Note: the PDK is modified. The flow below ran on IHP SG13G2 with a modified .lib file, in which the cells' delays, pin capacitances and power were randomly rescaled. The results are therefore not those of the original IHP SG13G2. The other PDK files (.lef, .gds, wire RC) are unchanged.

### src/rtl/cache_miss_controller_pkg.sv
// Shared types and helpers for the cache miss controller: FSM state encoding,
// way count and a lowest-set-bit priority helper.
package cache_miss_controller_pkg;

    localparam int unsigned NumWays = 4;

    localparam logic [NumWays-1:0] Way0 = 4'b0001;

    typedef enum logic [2:0] {
        StIdle,
        StLookup,
        StWriteback,
        StFill,
        StInstall,
        StMerge,
        StResp
    } state_e;

    // Isolates the lowest set bit; zero in gives zero out.
    function automatic logic [NumWays-1:0] lowest_one(input logic [NumWays-1:0] v);
        return v & (~v + NumWays'(1));
    endfunction

endpackage

### src/rtl/cache_victim_sel.sv
// Combinational way selection: lowest matching valid way on a hit, otherwise the
// lowest invalid way, else the LRU tracker's victim (lowest bit, way0 if empty).
module cache_victim_sel
    import cache_miss_controller_pkg::*;
(
    input  logic [NumWays-1:0] valid_i,
    input  logic [NumWays-1:0] tag_match_i,
    input  logic [NumWays-1:0] end_lru_i,
    output logic [NumWays-1:0] hit_way_o,
    output logic [NumWays-1:0] miss_way_o,
    output logic               any_hit_o
);

    logic [NumWays-1:0] match;

    always_comb begin
        match      = tag_match_i & valid_i;
        any_hit_o  = |match;
        hit_way_o  = lowest_one(match);
        miss_way_o = Way0;
        if (!(&valid_i)) begin
            miss_way_o = lowest_one(~valid_i);
        end else if (|end_lru_i) begin
            miss_way_o = lowest_one(end_lru_i);
        end
    end

endmodule

### src/rtl/cache_miss_controller.sv
// Sequencing FSM for a 4-way fully associative cache: hit/miss classification,
// writeback/fill handshakes, per-way valid/dirty bits and saturating counters.
module cache_miss_controller
    import cache_miss_controller_pkg::*;
#(
    parameter int unsigned CNT_W = 16,
    parameter int unsigned WAYS  = 4
) (
    input  logic             clock,
    input  logic             reset,
    input  logic             reqValid,
    input  logic             reqWrite,
    input  logic [WAYS-1:0]  tagMatch,
    input  logic [WAYS-1:0]  endLRU,
    input  logic             memReady,
    output logic             reqReady,
    output logic             done,
    output logic             hit,
    output logic [WAYS-1:0]  wrenCache,
    output logic             fillSel,
    output logic             memRead,
    output logic             memWrite,
    output logic [WAYS-1:0]  memWay,
    output logic [WAYS-1:0]  validOut,
    output logic [WAYS-1:0]  dirtyOut,
    output logic [CNT_W-1:0] hitCount,
    output logic [CNT_W-1:0] missCount
);

    if (WAYS != NumWays) begin : g_ways_check
        $error("cache_miss_controller supports WAYS = 4 only");
    end

    state_e             state_q, state_d;
    logic [WAYS-1:0]    way_q, way_d;
    logic [WAYS-1:0]    valid_q, valid_d;
    logic [WAYS-1:0]    dirty_q, dirty_d;
    logic               req_wr_q, req_wr_d;
    logic               hit_q, hit_d;
    logic [CNT_W-1:0]   hit_cnt_q, hit_cnt_d;
    logic [CNT_W-1:0]   miss_cnt_q, miss_cnt_d;

    logic [WAYS-1:0]    hit_way;
    logic [WAYS-1:0]    miss_way;
    logic               any_hit;

    cache_victim_sel u_victim_sel (
        .valid_i     (valid_q),
        .tag_match_i (tagMatch),
        .end_lru_i   (endLRU),
        .hit_way_o   (hit_way),
        .miss_way_o  (miss_way),
        .any_hit_o   (any_hit)
    );

    always_comb begin
        state_d    = state_q;
        way_d      = way_q;
        valid_d    = valid_q;
        dirty_d    = dirty_q;
        req_wr_d   = req_wr_q;
        hit_d      = hit_q;
        hit_cnt_d  = hit_cnt_q;
        miss_cnt_d = miss_cnt_q;
        unique case (state_q)
            StIdle: begin
                if (reqValid) begin
                    req_wr_d = reqWrite;
                    state_d  = StLookup;
                end
            end
            StLookup: begin
                hit_d = any_hit;
                if (any_hit) begin
                    way_d = hit_way;
                    if (hit_cnt_q != '1) hit_cnt_d = hit_cnt_q + CNT_W'(1);
                    state_d = req_wr_q ? StMerge : StResp;
                end else begin
                    way_d = miss_way;
                    if (miss_cnt_q != '1) miss_cnt_d = miss_cnt_q + CNT_W'(1);
                    state_d = (|(miss_way & valid_q & dirty_q)) ? StWriteback : StFill;
                end
            end
            StWriteback: begin
                if (memReady) begin
                    dirty_d = dirty_q & ~way_q;
                    state_d = StFill;
                end
            end
            StFill: begin
                if (memReady) state_d = StInstall;
            end
            StInstall: begin
                valid_d = valid_q | way_q;
                dirty_d = dirty_q & ~way_q;
                state_d = req_wr_q ? StMerge : StResp;
            end
            StMerge: begin
                dirty_d = dirty_q | way_q;
                state_d = StResp;
            end
            StResp: begin
                state_d = StIdle;
            end
            default: begin
                state_d = StIdle;
            end
        endcase
    end

    // Moore outputs: a reset drops any memory request in the same cycle.
    always_comb begin
        reqReady  = (state_q == StIdle);
        done      = (state_q == StResp);
        hit       = (state_q == StResp) && hit_q;
        memWrite  = (state_q == StWriteback);
        memRead   = (state_q == StFill);
        memWay    = (memWrite || memRead) ? way_q : '0;
        fillSel   = (state_q == StInstall);
        wrenCache = ((state_q == StInstall) || (state_q == StMerge)) ? way_q : '0;
        validOut  = valid_q;
        dirtyOut  = dirty_q;
        hitCount  = hit_cnt_q;
        missCount = miss_cnt_q;
    end

    always_ff @(posedge clock or posedge reset) begin
        if (reset) begin
            state_q    <= StIdle;
            way_q      <= '0;
            valid_q    <= '0;
            dirty_q    <= '0;
            req_wr_q   <= 1'b0;
            hit_q      <= 1'b0;
            hit_cnt_q  <= '0;
            miss_cnt_q <= '0;
        end else begin
            state_q    <= state_d;
            way_q      <= way_d;
            valid_q    <= valid_d;
            dirty_q    <= dirty_d;
            req_wr_q   <= req_wr_d;
            hit_q      <= hit_d;
            hit_cnt_q  <= hit_cnt_d;
            miss_cnt_q <= miss_cnt_d;
        end
    end

endmodule

### config.mk
export PLATFORM = ihp-sg13g2
export DESIGN_NAME = cache_miss_controller
export DESIGN_NICKNAME = d
export VERILOG_FILES = /design/src/rtl/cache_miss_controller_pkg.sv /design/src/rtl/cache_victim_sel.sv /design/src/rtl/cache_miss_controller.sv
export SDC_FILE = /design/constraint.sdc
export NUM_CORES = 1
export LEC_CHECK = 0
export BUFFER_PORTS_ARGS = -buffer_cell sg13g2_buf_2
export CAP_MARGIN = 20
export CORE_ASPECT_RATIO = 2
export CORE_UTILIZATION = 54
export DETAILED_ROUTE_END_ITERATION = 8
export GPL_ROUTABILITY_DRIVEN = 0
export HOLD_SLACK_MARGIN = 0.03
export LIB_FILES = /design/modified/sg13g2_stdcell_typ_1p20V_25C.lib
export PLACE_DENSITY = 0.81
export SYNTH_ARGS = -nofsm -noshare
export SYNTH_HDL_FRONTEND = slang
export SYNTH_HIERARCHICAL = 1
export SYNTH_SLANG_ARGS = --single-unit
### constraint.sdc
create_clock -name clock -period 2.2 [get_ports clock]
set_clock_uncertainty 0.15 [all_clocks]
set_input_delay 0.11 -clock clock [delete_from_list [all_inputs] [get_ports clock]]
set_output_delay 0.11 -clock clock [all_outputs]
set_load 0.01 [all_outputs]
### ihp-sg13g2_excerpts/config.mk
# From ihp-sg13g2/config.mk (excerpt)
# A value set with ?= is a default, which the design's own settings replace.
export DONT_USE_CELLS += \
sg13g2_lgcp_1 \
sg13g2_sighold \
sg13g2_slgcp_1 \
sg13g2_dfrbp_2
export IO_PLACER_V ?= Metal2
export IO_PLACER_H ?= Metal3
export CORE_MARGIN ?= 17.5
export PLACE_DENSITY ?= 0.65
export MIN_ROUTING_LAYER    ?= Metal2
export MAX_ROUTING_LAYER    ?= Metal5
### ihp-sg13g2_excerpts/tech.lef
# From ihp-sg13g2/lef/sg13g2_tech.lef (excerpt)
LAYER Metal2
  TYPE ROUTING ;
  DIRECTION VERTICAL ;
  PITCH 0.48 ;
  WIDTH 0.20 ;
END Metal2
LAYER Metal3
  TYPE ROUTING ;
  DIRECTION HORIZONTAL ;
  PITCH 0.42 ;
  WIDTH 0.20 ;
END Metal3
LAYER Metal4
  TYPE ROUTING ;
  DIRECTION VERTICAL ;
  PITCH 0.48 ;
  WIDTH 0.20 ;
END Metal4
LAYER Metal5
  TYPE ROUTING ;
  DIRECTION HORIZONTAL ;
  PITCH 0.42 ;
  WIDTH 0.20 ;
END Metal5
# From ihp-sg13g2/lef/sg13g2_stdcell.lef (excerpt)
SITE CoreSite
  CLASS CORE ;
  SIZE 0.48 BY 3.78 ;
END CoreSite
### ihp-sg13g2_excerpts/setRC.tcl
# From ihp-sg13g2/setRC.tcl (excerpt)
# Resistance in kohm and capacitance in pF, per um of wire. Final timing uses extracted values instead.
set_layer_rc -layer Metal2 -resistance 2.53519E-03 -capacitance 1.69121E-04
set_layer_rc -layer Metal3 -resistance 1.54329E-03 -capacitance 1.82832E-04
set_layer_rc -layer Metal4 -resistance 6.31424E-04 -capacitance 1.66454E-04
set_layer_rc -layer Metal5 -resistance 6.84051E-04 -capacitance 8.57431E-05
set_wire_rc -signal -resistance 2.07259E-03 -capacitance 1.73072E-04
set_wire_rc -clock -resistance 2.48603E-03 -capacitance 1.44812E-04
### ihp-sg13g2_excerpts/modified/cells.lib
/* Modified .lib (not the original IHP SG13G2 values) */
/* Excerpt of the modified library that the flow read. Cells: for some kinds of gate, the type with
   the most instances after synthesis (run 1). It also covers part of the worst setup path after
   layout (run 1). Some of that path's arcs have their delay table, with only the index points near
   the path's slews and loads. Where several tables fit an arc's edges, the slowest sets its delay;
   tables that set no delay on this path are left out. Further tables are examples, with their first
   few index points only. Other cells, attributes and tables are omitted. */
/* /design/modified/sg13g2_stdcell_typ_1p20V_25C.lib (modified) */
library (sg13g2_stdcell_typ_1p20V_25C) {
  delay_model : table_lookup;
  capacitive_load_unit (1,pf);
  leakage_power_unit : "1pW";
  time_unit : "1ns";
  voltage_unit : "1V";
  nom_voltage : 1.2;
  power_lut_template (POWER_7x7ds1) {
    variable_1 : input_transition_time;
    variable_2 : total_output_net_capacitance;
  }
  lu_table_template (TIMING_DELAY_7x7ds1) {
    variable_1 : input_net_transition;
    variable_2 : total_output_net_capacitance;
  }
  power_lut_template (passive_POWER_7x1ds1) {
    variable_1 : input_transition_time;
  }
  cell (sg13g2_a21oi_1) {
    area : 9.072;
    cell_leakage_power : 175.15;
    pin (Y) {
      direction : "output";
      function : "!((A1*A2)+B1)";
      internal_power () {
        related_pin : "B1";
        rise_power (POWER_7x7ds1) {
          index_1 ("0.0186, 0.0966");
          index_2 ("0.001, 0.0234, 0.039");
          values ( \
            "0.00180792, 0.00216864, 0.00213536", \
            "0.00176, 0.00196801, 0.00200673" \
          );
        }
      }
    }
    pin (A1) {
      direction : "input";
      capacitance : 0.00217002;
      rise_capacitance : 0.00214986;
      fall_capacitance : 0.00219018;
    }
    pin (A2) {
      direction : "input";
      capacitance : 0.00219563;
      rise_capacitance : 0.00222899;
      fall_capacitance : 0.00216228;
    }
    pin (B1) {
      direction : "input";
      capacitance : 0.00207237;
      rise_capacitance : 0.00212314;
      fall_capacitance : 0.00202161;
    }
  }
  cell (sg13g2_a22oi_1) {
    area : 10.8486;
    pin (Y) {
      direction : "output";
      function : "!((A1*A2)+(B1*B2))";
      timing () {
        related_pin : "A2";
        timing_sense : negative_unate;
        timing_type : combinational;
        when : "(A1 * B1)";
        cell_rise (TIMING_DELAY_7x7ds1) {
          index_1 ("0.0966, 0.174");
          index_2 ("0.001, 0.0234");
          values ( \
            "0.117954, 0.291477", \
            "0.142217, 0.328057" \
          );
        }
      }
    }
    pin (A1) {
      direction : "input";
      capacitance : 0.0022346;
      rise_capacitance : 0.00221801;
      fall_capacitance : 0.00225119;
    }
    pin (A2) {
      direction : "input";
      capacitance : 0.0022289;
      rise_capacitance : 0.00226588;
      fall_capacitance : 0.00219192;
    }
    pin (B1) {
      direction : "input";
      capacitance : 0.00218727;
      rise_capacitance : 0.00228604;
      fall_capacitance : 0.0020885;
    }
    pin (B2) {
      direction : "input";
      capacitance : 0.00217108;
      rise_capacitance : 0.00221673;
      fall_capacitance : 0.00212544;
    }
  }
  cell (sg13g2_and2_1) {
    area : 9.072;
    cell_leakage_power : 288.981;
    pin (X) {
      direction : "output";
      function : "(A*B)";
    }
    pin (A) {
      direction : "input";
      capacitance : 0.00251713;
      rise_capacitance : 0.00251893;
      fall_capacitance : 0.00251533;
    }
    pin (B) {
      direction : "input";
      capacitance : 0.00251076;
      rise_capacitance : 0.0025636;
      fall_capacitance : 0.00245791;
    }
  }
  cell (sg13g2_and2_2) {
    area : 10.8864;
    pin (X) {
      direction : "output";
      function : "(A*B)";
      timing () {
        related_pin : "B";
        timing_sense : positive_unate;
        timing_type : combinational;
        cell_fall (TIMING_DELAY_7x7ds1) {
          index_1 ("0.0186, 0.0966, 0.174");
          index_2 ("0.001, 0.0468");
          values ( \
            "0.0640674, 0.119687", \
            "0.0981656, 0.154532", \
            "0.122317, 0.180431" \
          );
        }
      }
    }
    pin (A) {
      direction : "input";
      capacitance : 0.00251325;
      rise_capacitance : 0.00251721;
      fall_capacitance : 0.00250928;
    }
    pin (B) {
      direction : "input";
      capacitance : 0.00252769;
      rise_capacitance : 0.0025853;
      fall_capacitance : 0.00247008;
    }
  }
  cell (sg13g2_buf_8) {
    area : 23.5872;
    cell_leakage_power : 1198.35;
    pin (X) {
      direction : "output";
      function : "A";
      timing () {
        related_pin : "A";
        timing_sense : positive_unate;
        timing_type : combinational;
        cell_fall (TIMING_DELAY_7x7ds1) {
          index_1 ("0.0966, 0.174");
          index_2 ("0.001, 0.1872");
          values ( \
            "0.11623, 0.193663", \
            "0.144927, 0.224871" \
          );
        }
      }
    }
    pin (A) {
      direction : "input";
      capacitance : 0.00813749;
      rise_capacitance : 0.00827341;
      fall_capacitance : 0.00800158;
    }
  }
  cell (sg13g2_dfrbpq_1) {
    area : 48.9888;
    cell_leakage_power : 949.56;
    pin (Q) {
      direction : "output";
      function : "IQ";
      timing () {
        related_pin : "CLK";
        timing_sense : non_unate;
        timing_type : rising_edge;
        cell_fall (TIMING_DELAY_7x7ds1) {
          index_1 ("0.0186, 0.0966, 0.174");
          index_2 ("0.0234, 0.039");
          values ( \
            "0.257215, 0.299789", \
            "0.303629, 0.346372", \
            "0.334692, 0.377387" \
          );
        }
      }
    }
    pin (CLK) {
      direction : "input";
      capacitance : 0.00218805;
      rise_capacitance : 0.00234579;
      fall_capacitance : 0.00200402;
      internal_power () {
        rise_power (passive_POWER_7x1ds1) {
          index_1 ("0.0186, 0.0966, 0.174");
          values ( \
            "0.00740136, 0.00714254, 0.00716022" \
          );
        }
      }
    }
    pin (D) {
      direction : "input";
      capacitance : 0.0011215;
      rise_capacitance : 0.00111353;
      fall_capacitance : 0.00112948;
    }
    pin (RESET_B) {
      direction : "input";
      capacitance : 0.00401846;
      rise_capacitance : 0.00402631;
      fall_capacitance : 0.00401192;
    }
    ff (IQ,IQN) {
      clear : "RESET_B'";
      clocked_on : "CLK";
      next_state : "D";
    }
  }
  cell (sg13g2_dlygate4sd3_1) {
    area : 16.3296;
    pin (X) {
      direction : "output";
      function : "A";
      timing () {
        related_pin : "A";
        timing_sense : positive_unate;
        timing_type : combinational;
        cell_rise (TIMING_DELAY_7x7ds1) {
          index_1 ("0.0186, 0.0966");
          index_2 ("0.001, 0.0234");
          values ( \
            "0.400259, 0.490628", \
            "0.447376, 0.537789" \
          );
        }
      }
    }
    pin (A) {
      direction : "input";
      capacitance : 0.00142666;
      rise_capacitance : 0.001409;
      fall_capacitance : 0.00144433;
    }
  }
  cell (sg13g2_inv_1) {
    area : 5.4432;
    cell_leakage_power : 132.937;
    pin (Y) {
      direction : "output";
      function : "!(A)";
      timing () {
        related_pin : "A";
        timing_sense : negative_unate;
        timing_type : combinational;
        cell_rise (TIMING_DELAY_7x7ds1) {
          index_1 ("0.0186, 0.0966, 0.174");
          index_2 ("0.001, 0.0234");
          values ( \
            "0.0238551, 0.0984804", \
            "0.0462067, 0.14776", \
            "0.0573728, 0.186795" \
          );
        }
      }
    }
    pin (A) {
      direction : "input";
      capacitance : 0.00301082;
      rise_capacitance : 0.00306516;
      fall_capacitance : 0.0029565;
    }
  }
  cell (sg13g2_mux2_1) {
    area : 18.144;
    cell_leakage_power : 312.851;
    pin (X) {
      direction : "output";
      function : "(!S*A0)+(S*A1)";
      timing () {
        related_pin : "A0";
        timing_sense : positive_unate;
        timing_type : combinational;
        cell_rise (TIMING_DELAY_7x7ds1) {
          index_1 ("0.0186, 0.0966");
          index_2 ("0.001, 0.0234, 0.039");
          values ( \
            "0.0629876, 0.119291, 0.154682", \
            "0.0913016, 0.14787, 0.183338" \
          );
        }
      }
    }
    pin (A0) {
      direction : "input";
      capacitance : 0.00289177;
      rise_capacitance : 0.00293593;
      fall_capacitance : 0.0028476;
    }
    pin (A1) {
      direction : "input";
      capacitance : 0.00299999;
      rise_capacitance : 0.00304398;
      fall_capacitance : 0.00295601;
    }
    pin (S) {
      direction : "input";
      capacitance : 0.00525232;
      rise_capacitance : 0.00530045;
      fall_capacitance : 0.00520419;
    }
  }
  cell (sg13g2_nand2_1) {
    area : 7.2576;
    cell_leakage_power : 170.616;
    pin (Y) {
      direction : "output";
      function : "!(A*B)";
    }
    pin (A) {
      direction : "input";
      capacitance : 0.00314566;
      rise_capacitance : 0.00319113;
      fall_capacitance : 0.0031002;
    }
    pin (B) {
      direction : "input";
      capacitance : 0.00324615;
      rise_capacitance : 0.00337467;
      fall_capacitance : 0.00311762;
    }
  }
  cell (sg13g2_nand2b_1) {
    area : 9.072;
    pin (Y) {
      direction : "output";
      function : "!(!A_N*B)";
      timing () {
        related_pin : "A_N";
        timing_sense : positive_unate;
        timing_type : combinational;
        cell_fall (TIMING_DELAY_7x7ds1) {
          index_1 ("0.0186, 0.0966, 0.174");
          index_2 ("0.001, 0.0234");
          values ( \
            "0.0563853, 0.142817", \
            "0.0853723, 0.172338", \
            "0.103356, 0.190589" \
          );
        }
      }
    }
    pin (A_N) {
      direction : "input";
      capacitance : 0.00244398;
      rise_capacitance : 0.00247659;
      fall_capacitance : 0.00241136;
    }
    pin (B) {
      direction : "input";
      capacitance : 0.00329765;
      rise_capacitance : 0.00342664;
      fall_capacitance : 0.00316867;
    }
  }
  cell (sg13g2_nor2_1) {
    area : 7.2576;
    cell_leakage_power : 131.019;
    pin (Y) {
      direction : "output";
      function : "!(A+B)";
      internal_power () {
        related_pin : "B";
        rise_power (POWER_7x7ds1) {
          index_1 ("0.0186, 0.0966, 0.174");
          index_2 ("0.001, 0.0234, 0.039");
          values ( \
            "0.00167468, 0.00198792, 0.0019898", \
            "0.00161214, 0.00179802, 0.00182465", \
            "0.00172767, 0.00178143, 0.00179571" \
          );
        }
      }
    }
    pin (A) {
      direction : "input";
      capacitance : 0.0022501;
      rise_capacitance : 0.00222901;
      fall_capacitance : 0.00227119;
    }
    pin (B) {
      direction : "input";
      capacitance : 0.0021601;
      rise_capacitance : 0.00221465;
      fall_capacitance : 0.00210555;
    }
  }
  cell (sg13g2_nor2b_2) {
    area : 12.7008;
    pin (Y) {
      direction : "output";
      function : "!(A+!B_N)";
      timing () {
        related_pin : "A";
        timing_sense : negative_unate;
        timing_type : combinational;
        cell_rise (TIMING_DELAY_7x7ds1) {
          index_1 ("0.0186, 0.0966");
          index_2 ("0.001, 0.0468");
          values ( \
            "0.0344085, 0.186948", \
            "0.0574619, 0.226512" \
          );
        }
      }
    }
    pin (A) {
      direction : "input";
      capacitance : 0.00419702;
      rise_capacitance : 0.00431271;
      fall_capacitance : 0.00408134;
    }
    pin (B_N) {
      direction : "input";
      capacitance : 0.00198355;
      rise_capacitance : 0.00201651;
      fall_capacitance : 0.00195058;
    }
  }
  cell (sg13g2_o21ai_1) {
    area : 9.072;
    cell_leakage_power : 169.698;
    pin (Y) {
      direction : "output";
      function : "!((A1+A2)*B1)";
      timing () {
        related_pin : "A1";
        timing_sense : negative_unate;
        timing_type : combinational;
        cell_rise (TIMING_DELAY_7x7ds1) {
          index_1 ("0.0186, 0.0966");
          index_2 ("0.001, 0.0234, 0.039");
          values ( \
            "0.102936, 0.344386, 0.509715", \
            "0.146836, 0.394289, 0.560055" \
          );
        }
      }
    }
    pin (A1) {
      direction : "input";
      capacitance : 0.0032704;
      rise_capacitance : 0.00336025;
      fall_capacitance : 0.00318055;
    }
    pin (A2) {
      direction : "input";
      capacitance : 0.00324038;
      rise_capacitance : 0.00342171;
      fall_capacitance : 0.00305905;
    }
    pin (B1) {
      direction : "input";
      capacitance : 0.00311334;
      rise_capacitance : 0.00320063;
      fall_capacitance : 0.00302605;
    }
  }
  cell (sg13g2_or2_1) {
    area : 9.072;
    cell_leakage_power : 229.79;
    pin (X) {
      direction : "output";
      function : "(A+B)";
      timing () {
        related_pin : "A";
        timing_sense : positive_unate;
        timing_type : combinational;
        cell_rise (TIMING_DELAY_7x7ds1) {
          index_1 ("0.0186, 0.0966, 0.174");
          index_2 ("0.001, 0.0234, 0.039");
          values ( \
            "0.0620034, 0.134575, 0.182351", \
            "0.102883, 0.176031, 0.223865", \
            "0.129247, 0.20335, 0.25114" \
          );
        }
      }
    }
    pin (A) {
      direction : "input";
      capacitance : 0.0021725;
      rise_capacitance : 0.00216418;
      fall_capacitance : 0.00218081;
    }
    pin (B) {
      direction : "input";
      capacitance : 0.00202147;
      rise_capacitance : 0.00206708;
      fall_capacitance : 0.00197584;
    }
  }
  cell (sg13g2_xor2_1) {
    area : 14.5152;
    cell_leakage_power : 397.357;
    pin (X) {
      direction : "output";
      function : "(A^B)";
      timing () {
        related_pin : "A";
        timing_sense : non_unate;
        timing_type : combinational;
        cell_rise (TIMING_DELAY_7x7ds1) {
          index_1 ("0.0186, 0.0966, 0.174");
          index_2 ("0.001, 0.0234");
          values ( \
            "0.0552026, 0.179227", \
            "0.0820992, 0.210341", \
            "0.098559, 0.236532" \
          );
        }
      }
    }
    pin (A) {
      direction : "input";
      capacitance : 0.00499838;
      rise_capacitance : 0.00505788;
      fall_capacitance : 0.00493889;
    }
    pin (B) {
      direction : "input";
      capacitance : 0.00446798;
      rise_capacitance : 0.00453859;
      fall_capacitance : 0.00439737;
    }
  }
}
(results with the modified .lib)
Use of the excerpt's cells after synthesis (run 1)
{"lib_cell": "dfrbpq_1", "count": 49, "area_um2": 2400.5}
{"lib_cell": "a21oi_1", "count": 31, "area_um2": 281.2}
{"lib_cell": "nor2_1", "count": 27, "area_um2": 196.0}
{"lib_cell": "nand2_1", "count": 21, "area_um2": 152.4}
{"lib_cell": "and2_1", "count": 18, "area_um2": 163.3}
{"lib_cell": "inv_1", "count": 14, "area_um2": 76.2}
{"lib_cell": "o21ai_1", "count": 10, "area_um2": 90.7}
{"lib_cell": "mux2_1", "count": 7, "area_um2": 127.0}
{"lib_cell": "xor2_1", "count": 5, "area_um2": 72.6}
{"lib_cell": "nand2b_1", "count": 5, "area_um2": 45.4}
{"lib_cell": "a22oi_1", "count": 4, "area_um2": 43.4}
{"lib_cell": "buf_8", "count": 3, "area_um2": 70.8}
{"lib_cell": "or2_1", "count": 2, "area_um2": 18.1}
{"lib_cell": "nor2b_2", "count": 1, "area_um2": 12.7}
{"lib_cell": "and2_2", "count": 1, "area_um2": 10.9}
{"lib_cell": "types not in the excerpt (18)", "count": 88, "area_um2": 994.3}
{"lib_cell": "all cells", "count": 286, "area_um2": 4755.4}

Slew, load and delay along the final worst setup path (run 1)
With extracted wires. A load is pins plus wire; the timer also models wire resistance, so a delay can differ from the table's value at that load.
{"block": "layout_launch", "path_type": "reg2reg", "launch_clock_arrival_ns": 0.2757}
{"lib_cell": "dfrbpq_1", "pins": "CLK->Q", "edges": "rise->fall", "input_wire_delay_ns": 0.0000, "in_slew_ns": 0.0510, "fanout": 8, "load_cap_pF": 0.0331, "cell_delay_ns": 0.3026, "out_arrival_ns": 0.5783}
{"lib_cell": "and2_2", "pins": "B->X", "edges": "fall->fall", "input_wire_delay_ns": 0.0005, "in_slew_ns": 0.1313, "fanout": 3, "load_cap_pF": 0.0109, "cell_delay_ns": 0.1214, "out_arrival_ns": 0.7002}
{"lib_cell": "nor2b_2", "pins": "A->Y", "edges": "fall->rise", "input_wire_delay_ns": 0.0001, "in_slew_ns": 0.0298, "fanout": 3, "load_cap_pF": 0.0102, "cell_delay_ns": 0.0686, "out_arrival_ns": 0.7689}
{"lib_cell": "nand3_1", "pins": "C->Y", "edges": "rise->fall", "input_wire_delay_ns": 0.0000, "in_slew_ns": 0.0661, "fanout": 2, "load_cap_pF": 0.0144, "cell_delay_ns": 0.1404, "out_arrival_ns": 0.9093}
{"lib_cell": "buf_8", "pins": "A->X", "edges": "fall->fall", "input_wire_delay_ns": 0.0002, "in_slew_ns": 0.1275, "fanout": 3, "load_cap_pF": 0.0180, "cell_delay_ns": 0.1348, "out_arrival_ns": 1.0444}
{"lib_cell": "nand2b_1", "pins": "A_N->Y", "edges": "fall->fall", "input_wire_delay_ns": 0.0003, "in_slew_ns": 0.0305, "fanout": 4, "load_cap_pF": 0.0180, "cell_delay_ns": 0.1265, "out_arrival_ns": 1.1711}
{"lib_cell": "nor2_2", "pins": "B->Y", "edges": "fall->rise", "input_wire_delay_ns": 0.0001, "in_slew_ns": 0.1113, "fanout": 4, "load_cap_pF": 0.0214, "cell_delay_ns": 0.1466, "out_arrival_ns": 1.3178}
{"lib_cell": "nand4_1", "pins": "A->Y", "edges": "rise->fall", "input_wire_delay_ns": 0.0003, "in_slew_ns": 0.1295, "fanout": 1, "load_cap_pF": 0.0057, "cell_delay_ns": 0.1186, "out_arrival_ns": 1.4366}
{"lib_cell": "a22oi_1", "pins": "A2->Y", "edges": "fall->rise", "input_wire_delay_ns": 0.0001, "in_slew_ns": 0.1003, "fanout": 1, "load_cap_pF": 0.0022, "cell_delay_ns": 0.1285, "out_arrival_ns": 1.5652}
{"lib_cell": "dlygate4sd3_1", "pins": "A->X", "edges": "rise->rise", "input_wire_delay_ns": 0.0000, "in_slew_ns": 0.0913, "fanout": 1, "load_cap_pF": 0.0050, "cell_delay_ns": 0.4604, "out_arrival_ns": 2.0256}
{"block": "layout_path_end", "arrival_ns": 2.0257, "required_time_ns": 2.1795, "path_slack_ns": 0.1538}

(results with the modified .lib)
==> impl_metrics.csv, run 1 <==
group,metric,value,unit
outcome,status,"completed",
clock_network,clock-root-buffer,"buf_4",
min_path,hold_depth,5,
timing,rsz0062_at_grt,"no",
floorplanning,taps,0,
route,ant_nets,0,
global_routing,grt_overflow,0,
min_path,min_to,"way_q[0]",
route,via_per_inst,6.30,
global_routing,grt_pass1_vias,2263,
power,p_per_area,412,nW/µm²
min_path,hold_start,"tagMatch[0]",
timing,drv_fanout,0,
clock_network,clock_path_buffers,2,
final_layout,syn2layout_area_growth,19.0,%
clock_network,path_clk_slew,0.05,ns
power,vdd_ir_drop_max,4.51,mV
flow_run,cap_violations,0,
global_routing,grt_pass1_wl,15.1,mm
final_layout,nFillCells,452,
clock_network,cts.htree.levels,3,
critical_path,worstPathMaxFanout,8,
critical_path,critPathLaunchType,"flip-flop",
critical_path,worstSetupPathType,"reg -> reg",
min_path,min_path_type,"in -> reg",
global_routing,grt_max_degree,9,
clock_network,clkSinkCount,49,
floorplanning,ios,67,
timing,maxSlewViolCount,0,
route,metal4WireLength,326,µm
clock_network,cts_tree,"built",
power,leakagePower,0.350,µW
route,drc_errors,0,
critical_path,critPathArrivalTime,2.03,ns
floorplanning,core_area,8450,µm²
timing,finalCritPeriodShare,0.930,
route,drt_first_pass_iters,4,
final_layout,regArea,2400,µm²
timing,tightest_slew,0.360,ns
route,metal2_length,5.98,mm
final_layout,nets,392,
final_layout,antenna_cells,0,
floorplanning,row_count,34,
timing,period_minus_slack,2.05,ns
route,routedWlPerCell,25.8,µm
synth,yosysMostFrequentCell,"dfrbpq_1",
synth,synth_comb_area_leader,"simple AND/OR/NAND/NOR gates",
synth,synth-seq-cells,49,
synth,syn_area,4760,µm²
timing,tns,0,ns
synth,synthXorXnorAreaFrac,0.0275,
timing,maxClockFrequency,0.489,GHz
critical_path,crit_path_end_kind,"flip-flop",
route,drt-initial-drc-count,201,
synth,synth_area_leaders,"dfrbpq_1, a21oi_1, nor2_1",
final_layout,post_layout_nonfiller_instances,384,
global_routing,grt_antenna_before_repair,0,
synth,synth_area_leader_cell,"dfrbpq_1",
floorplanning,die_width,101,µm
synth,synth_top_area_share,0.505,
synth,yosys_warnings,4,
route,num_vias,2421,
route,wl_metal3,3.61,mm
timing,hold_violations,0,
critical_path,critPathRequiredTime,2.18,ns
place,dp_hpwl,7.90,mm
synth,synth_cells,286,
place,placed_cells,361,
clock_network,clkLatencyLatePin,0.28,ns
synth,synth_ff_type,"dfrbpq_1",
final_layout,drive_gt1_frac,0.224,
final_layout,multi_input_area,2170,µm²
synth,synth_commonest_cells,"dfrbpq_1, a21oi_1, nor2_1, nand2_1, and2_1",
route,wl,9.92,mm
critical_path,r2r_cells,9,
clock_network,numCtsBuffers,9,
global_routing,track_usage,0.0819,
timing,slew_headroom,0.857,
synth,synthesis.nets,299,
floorplanning,die_h,168,µm
synth,ys_seq_area_frac,0.505,
synth,yosys.area_share.simple,0.279,
floorplanning,initial_utilization,0.563,
synth,ys_types,33,
synth,synth_compound_area_frac,0.124,
place,io_buffers,66,
timing,finalSetupViolations,0,
critical_path,r2r-start,"validOut[0]",
floorplanning,die_area,17000,µm²
critical_path,r2r-end,"state_q[0]",
synth,syn_avg_cell_area,16.6,µm²
critical_path,r2r_slack,0.15,ns
synth,synth_mux_area_frac,0.0267,
[worst max-delay path, cell delays in order (launching register included)]
cell and delay, ns:
dfrbpq_1 0.30, and2_2 0.12, nor2b_2 0.07, nand3_1 0.14
buf_8 0.13, nand2b_1 0.13, nor2_2 0.15, nand4_1 0.12
a22oi_1 0.13, dlygate4sd3_1 0.46
[logic make-up after synthesis]
| family | after synthesis |
|---|---|
| flops | 49 |
| simple gates | 142 |
| mux | 7 |
| buf+inv | 21 |
| compound gates | 58 |
| xor+xnor | 9 |
[how the worst max path moves through the flow]
| stage | slack, ns | cells past startpoint | from | end |
|---|---|---|---|---|
| 2_1_floorplan | 0.55 | 9 | validOut[0] | missCount[11] |
| 3_3_place_gp | 0.38 | 8 | validOut[1] | missCount[11] |
| 3_5_place_dp | 0.32 | 8 | validOut[0] | missCount[11] |
| 4_1_cts | 0.09 | 8 | validOut[0] | state_q[0] |
| 5_1_grt | 0.04 | 9 | validOut[0] | state_q[0] |
| 6_report | 0.15 | 9 | validOut[0] | state_q[0] |
[cell usage in the layout, fill, tap and decap left out, types with 4 or more instances in the layout]
cell type,Yosys,routed
buf_2,1,67
dfrbpq_1,49,49
a21oi_1,31,31
nor2_1,27,26
buf_1,2,23
nand2_1,21,21
and2_1,18,18
nand3_1,17,17
inv_1,14,14
nand4_1,10,10
o21ai_1,10,10
nor3_1,10,10
a21o_1,9,9
nor2b_1,9,9
buf_4,1,9
mux2_1,7,7
and4_1,6,6
nand2b_1,5,5
nor4_1,5,5
xor2_1,5,5
dlygate4sd3_1,0,5
xnor2_1,4,4
a22oi_1,4,4
a221oi_1,4,4
[routing by layer]
layer   part of all wire  track usage  up-vias
Metal1                 -            -     1243
Metal2              0.60        0.251     1123
Metal3              0.36       0.0990       55
Metal4             0.033            0        0
Metal5                 0            0        -
[registers in the layout (all words and copies together) (netlist names)]
signal / cells
dirtyOut: 4
hit_q: 1
missCount: 16
req_wr_q: 1
state_q: 3
hitCount: 16
way_q: 4
validOut: 4
[power breakdown]
part | internal, µW | switching, µW
combinational | 369 | 438
sequential | 990 | 149
clock | 209 | 175
total | 1570 | 762
[final cells by class]
cell class	count	area share
Timing Repair Buffer	89	0.146
Clock buffer	16	0.0321
Inverter	14	0.0135
Multi-Input combinational cell	216	0.384
Sequential cell	49	0.424
[stage by stage]
stage	utilization	cell area, µm²	hold slack [ns]	worst slack (ns)	total power [µW]
floorplan	-	4760	0.0802	0.551	1580
global placement	0.634	5360	0.161	0.384	1870
detailed placement	0.634	5360	0.163	0.318	1900
CTS	0.666	5620	0.0382	0.0915	2310
global route	0.670	5660	0.0364	0.0439	2480
finish	0.670	5660	0.0535	0.154	2330
[what timing repair did]
| item | in CTS | in global routing |
|---|---|---|
| setup buffers | 0 | 2 |
| hold buffers | 5 | 0 |
| hold endpoints to repair | 4 | 0 |
| setup endpoints to repair | 0 | 1 |
| resized for setup | 0 | 2 |
No activity file was read; power rests on OpenSTA's default activity.
==> inputs of run 2 (changes only) <==
PLACE_DENSITY = 0.87   (was 0.81)
(results with the modified .lib)
==> run 2 against run 1 <==
- power fell by 2.1%
- maximum frequency rose by 9.4%
- sequential power barely moved
- clock power barely moved
- critical path depth fell by 1
- wire length fell by 3.7%
- via count fell by 3.1%
- combinational power fell by 6.2%
- largest power group unchanged
- highest routed layer is now Metal5
==> impl_metrics.csv, run 2 (same netlist as run 1, synthesis figures left out) <==
group,metric,value,unit
critical_path,worstSetupPathType,"reg -> reg",
critical_path,r2r-start,"validOut[0]",
min_path,min_path_type,"in -> reg",
critical_path,crit_path_end_kind,"flip-flop",
floorplanning,die_h,168,µm
route,routedWlPerCell,25.0,µm
final_layout,drive_gt1_frac,0.217,
timing,finalSetupViolations,0,
timing,drv_fanout,0,
floorplanning,die_width,101,µm
place,place_ws,0.363,ns
power,p_per_area,406,nW/µm²
global_routing,grt_max_degree,9,
final_layout,nets,390,
timing,finalCritPeriodShare,0.850,
floorplanning,die_area,17000,µm²
floorplanning,ios,67,
timing,tns,0,ns
final_layout,final_cell_mix,"buf_2, dfrbpq_1, a21oi_1, nor2_1, buf_1",
clock_network,cts_setup_buffers,0,
power,leakagePower,0.358,µW
timing,rsz0062_at_grt,"no",
clock_network,clock_path_buffers,2,
flow_run,cap_violations,0,
route,drt-initial-drc-count,191,
final_layout,final_util,0.664,
critical_path,worstPathMaxFanout,8,
place,place_area,5370,µm²
global_routing,grt_pass1_vias,2310,
clock_network,numCtsBuffers,9,
final_layout,final_area,5620,µm²
place,dp_hpwl,7.77,mm
place,placed_cells,362,
timing,slew_headroom,0.857,
place,io_buffers,66,
timing,period_minus_slack,1.87,ns
clock_network,cts.htree.levels,3,
clock_network,path_clk_slew,0.06,ns
power,vdd_ir_drop_max,3.38,mV
critical_path,critPathRequiredTime,2.19,ns
final_layout,syn2layout_area_growth,18.1,%
route,ant_nets,0,
route,drc_errors,0,
clock_network,clkSinkCount,49,
clock_network,cts_tree,"built",
clock_network,clock-root-buffer,"buf_4",
route,via_per_inst,6.14,
timing,maxSlewViolCount,0,
global_routing,grt_pass1_wl,15.2,mm
final_layout,antenna_cells,0,
min_path,hold_start,"reqValid",
final_layout,final_common_cell,"buf_2",
final_layout,post_layout_nonfiller_instances,382,
global_routing,track_usage,0.0807,
floorplanning,core_area,8450,µm²
route,drt_first_pass_iters,4,
timing,tightest_slew,0.357,ns
critical_path,critPathLaunchType,"flip-flop",
critical_path,critPathLaunch,"validOut[0]",
global_routing,grt_antenna_before_repair,0,
timing,maxClockFrequency,0.535,GHz
outcome,status,"completed",
timing,fin_ws,0.330,ns
critical_path,critPathArrivalTime,1.86,ns
route,num_vias,2345,
route,wl,9.55,mm
clock_network,clkLatencyLatePin,0.28,ns
floorplanning,initial_utilization,0.563,
floorplanning,taps,0,
floorplanning,row_count,34,
timing,hold_violations,0,
global_routing,grt_overflow,0,
## run 2: cell count changes in the layout (fill, tap and decap cells not counted)
| cell | delta |
|---|---|
| dlygate4sd3_1 | -1 |
| buf_2 | -1 |
| buf_8 | -1 |
| nor2_1 | +1 |
| buf_1 | +1 |
| nor2_2 | -1 |
## run 2: final cells by class
| class | count | area [µm²] |
|---|---|---|
| Clock buffer | 16 | 181 |
| Inverter | 14 | 76.2 |
| Multi-Input combinational cell | 216 | 2170 |
| Fill cell | 436 | 2840 |
| Timing Repair Buffer | 87 | 787 |
| Sequential cell | 49 | 2400 |
## run 2: metal layers
layer   share of wire  vias up  routed length, µm  GRT usage
Metal3           0.37       78               3530      0.100
Metal4          0.040        2                379    0.00115
Metal2           0.59     1026               5630      0.243
Metal5         0.0013        -                 12          0
Metal1              -     1239                  -          -
## run 2: final timing paths
kind | slack [ns] | end | cells after the start
max in group asynchronous | 0.86 | hitCount[5] | 5
min reg2reg | 0.22 | hitCount[12] | 1
max reg2reg | 0.33 | missCount[11] | 8
min in group asynchronous | 0.46 | way_q[0] | 3
min | 0.05 | state_q[0] | 4
max | 0.33 | missCount[11] | 8
## run 2: per-stage QoR
stage | total power (µW) | hold slack (ns)
after floorplan | 1580 | 0.0802
after global placement | 1870 | 0.160
after detailed placement | 1890 | 0.161
after CTS | 2290 | 0.0480
after global routing | 2430 | 0.0609
final | 2280 | 0.0506
## run 2: timing repair
action                    4_1_cts  5_1_grt
gates resized for setup         0        0
hold buffers                    4        0
hold endpoints to repair        6        0
## run 2: report_power, final
group | total [µW] | switching (µW) | internal (µW)
Clock | 385 | 176 | 209
Combinational | 757 | 424 | 334
Sequential | 1140 | 149 | 990
## run 2: worst max-delay path, stage by stage (launching register included)
cell and delay, ns:
dfrbpq_1 0.29, and2_2 0.12, nor2b_2 0.07, nand3_1 0.15, nand2b_1 0.15, nor4_2 0.26
buf_1 0.26, nand4_1 0.16, nor2b_1 0.12
==> inputs of run 3 (changes only) <==
clock period = 1.8 ns   (was 2.2 ns; I/O delays follow)
(results with the modified .lib)
==> run 3 against run 2 <==
- hold slack lost 0.0050 ns
- design area grew 1.3%
- first-iteration DRC count grew 28%
- maximum frequency grew 11%
- critical path type unchanged
- largest cell class unchanged
- largest power group unchanged
- highest routed layer is now Metal4
==> impl_metrics.csv, run 3 (same netlist as run 1, synthesis figures left out) <==
group,metric,value,unit
critical_path,critPathRequiredTime,1.78,ns
clock_network,numCtsBuffers,9,
timing,maxClockFrequency,0.593,GHz
clock_network,clock_path_buffers,2,
global_routing,grt_max_degree,9,
route,drt_first_pass_iters,4,
critical_path,critical-path-slowest-cell,"dlygate4sd3_1",
clock_network,path_clk_slew,0.05,ns
floorplanning,die_width,101,µm
critical_path,worstSetupPathType,"reg -> reg",
final_layout,final_cell_mix,"buf_2, dfrbpq_1, a21oi_1, nor2_1, buf_1",
timing,fin_ws,0.114,ns
route,via_per_inst,6.26,
final_layout,multi_input_area,2180,µm²
route,drt-initial-drc-count,245,
global_routing,grt_overflow,0,
critical_path,critPathArrivalTime,1.66,ns
power,leakagePower,0.356,µW
timing,hold_violations,0,
route,drc_errors,0,
min_path,min_to,"way_q[0]",
floorplanning,die_area,17000,µm²
route,ant_nets,0,
timing,slew_headroom,0.838,
timing,tns,0,ns
floorplanning,row_count,34,
timing,finalSetupViolations,0,
timing,finalCritPeriodShare,0.937,
flow_run,cap_violations,0,
timing,tightest_slew,0.407,ns
floorplanning,ios,67,
route,num_vias,2428,
min_path,min_path_type,"in -> reg",
power,vdd_ir_drop_max,5.42,mV
timing,drv_fanout,0,
global_routing,grt_pass1_wl,15.4,mm
final_layout,nets,396,
critical_path,r2r_slack,0.11,ns
clock_network,clock-root-buffer,"buf_4",
final_layout,syn2layout_area_growth,19.6,%
timing,rsz0062_at_grt,"no",
final_layout,regArea,2400,µm²
global_routing,grt_pass1_vias,2362,
clock_network,clkLatencyLatePin,0.27,ns
final_layout,antenna_cells,0,
clock_network,clkSinkCount,49,
route,wl,9.64,mm
final_layout,drive_gt1_frac,0.229,
floorplanning,die_h,168,µm
final_layout,nFillCells,425,
floorplanning,core_area,8450,µm²
clock_network,cts_tree,"built",
timing,period_minus_slack,1.69,ns
floorplanning,initial_utilization,0.563,
timing,hold_slack,0.0456,ns
timing,maxSlewViolCount,0,
critical_path,crit_chain,"buf_1 > buf_2 > nor2_1 > nand2_1 > mux2_1 > dlygate4sd3_1",
final_layout,final_common_cell,"buf_2",
critical_path,crit_path_end_kind,"flip-flop",
min_path,hold_start,"tagMatch[0]",
route,routedWlPerCell,24.9,µm
clock_network,cts.htree.levels,3,
min_path,hold_depth,5,
place,place_ws,0.0805,ns
place,dp_hpwl,7.93,mm
place,io_buffers,66,
critical_path,r2r-start,"state_q[0]",
critical_path,critPathLaunchType,"flip-flop",
critical_path,r2r_cells,6,
final_layout,final_area,5690,µm²
global_routing,grt_antenna_before_repair,0,
global_routing,track_usage,0.0813,
critical_path,worstPathMaxFanout,8,
power,p_per_area,493,nW/µm²
critical_path,r2r-end,"req_wr_q",
place,place_area,5410,µm²
floorplanning,taps,0,
critical_path,max_stage_delay,0.44,ns
outcome,status,"completed",
-- run 3: through the flow --
step,cells,total power (µW),util
floorplan,286,1930,-
global placement,367,2300,0.640
global route,388,3000,0.673
finish,388,2800,0.673
CTS,387,2810,0.669
detailed placement,367,2340,0.640
-- run 3: worst max-delay path, delay by kind of cell (launching register included) --
| family | cells | cell delay (ns) |
|---|---|---|
| mux | 1 | 0.13 |
| simple gates | 2 | 0.13 |
| buf+inv | 3 | 0.79 |
| flops | 1 | 0.33 |
-- run 3: worst max path at each step --
stage,start,endpoint,slack [ns]
3_5_place_dp,validOut[1],missCount[11],0.08
2_1_floorplan,validOut[0],missCount[11],0.15
5_1_grt,state_q[2],wrenCache[2],0.003
4_1_cts,validOut[1],missCount[11],0.07
6_report,state_q[0],req_wr_q,0.11
3_3_place_gp,validOut[1],missCount[14],0.15
-- run 3: routing by layer --
metal | share of wire | wire, µm | global-route usage
Metal4 | 0.062 | 600 | 0.00317
Metal2 | 0.56 | 5430 | 0.243
Metal5 | 0 | 0 | 0
Metal3 | 0.37 | 3620 | 0.100
-- run 3: report_power, final --
part	switching, µW	total (µW)	internal [µW]
Clock	202	458	255
Sequential	157	1370	1210
Combinational	554	978	424
Total	914	2800	1890
-- run 3: layout make-up --
| class | instances | area share |
|---|---|---|
| sequential | 49 | 0.422 |
| clock buffer | 16 | 0.0319 |
| multi-input combinational | 216 | 0.384 |
| timing repair buffer | 93 | 0.148 |
| inverter | 14 | 0.0134 |
-- run 3: repair_timing --
action | in CTS | in global routing
gates resized for setup | 0 | 4
setup buffers | 0 | 1
hold buffers | 4 | 0
hold endpoints to repair | 3 | 0
endpoints found under the setup margin | 0 | 14
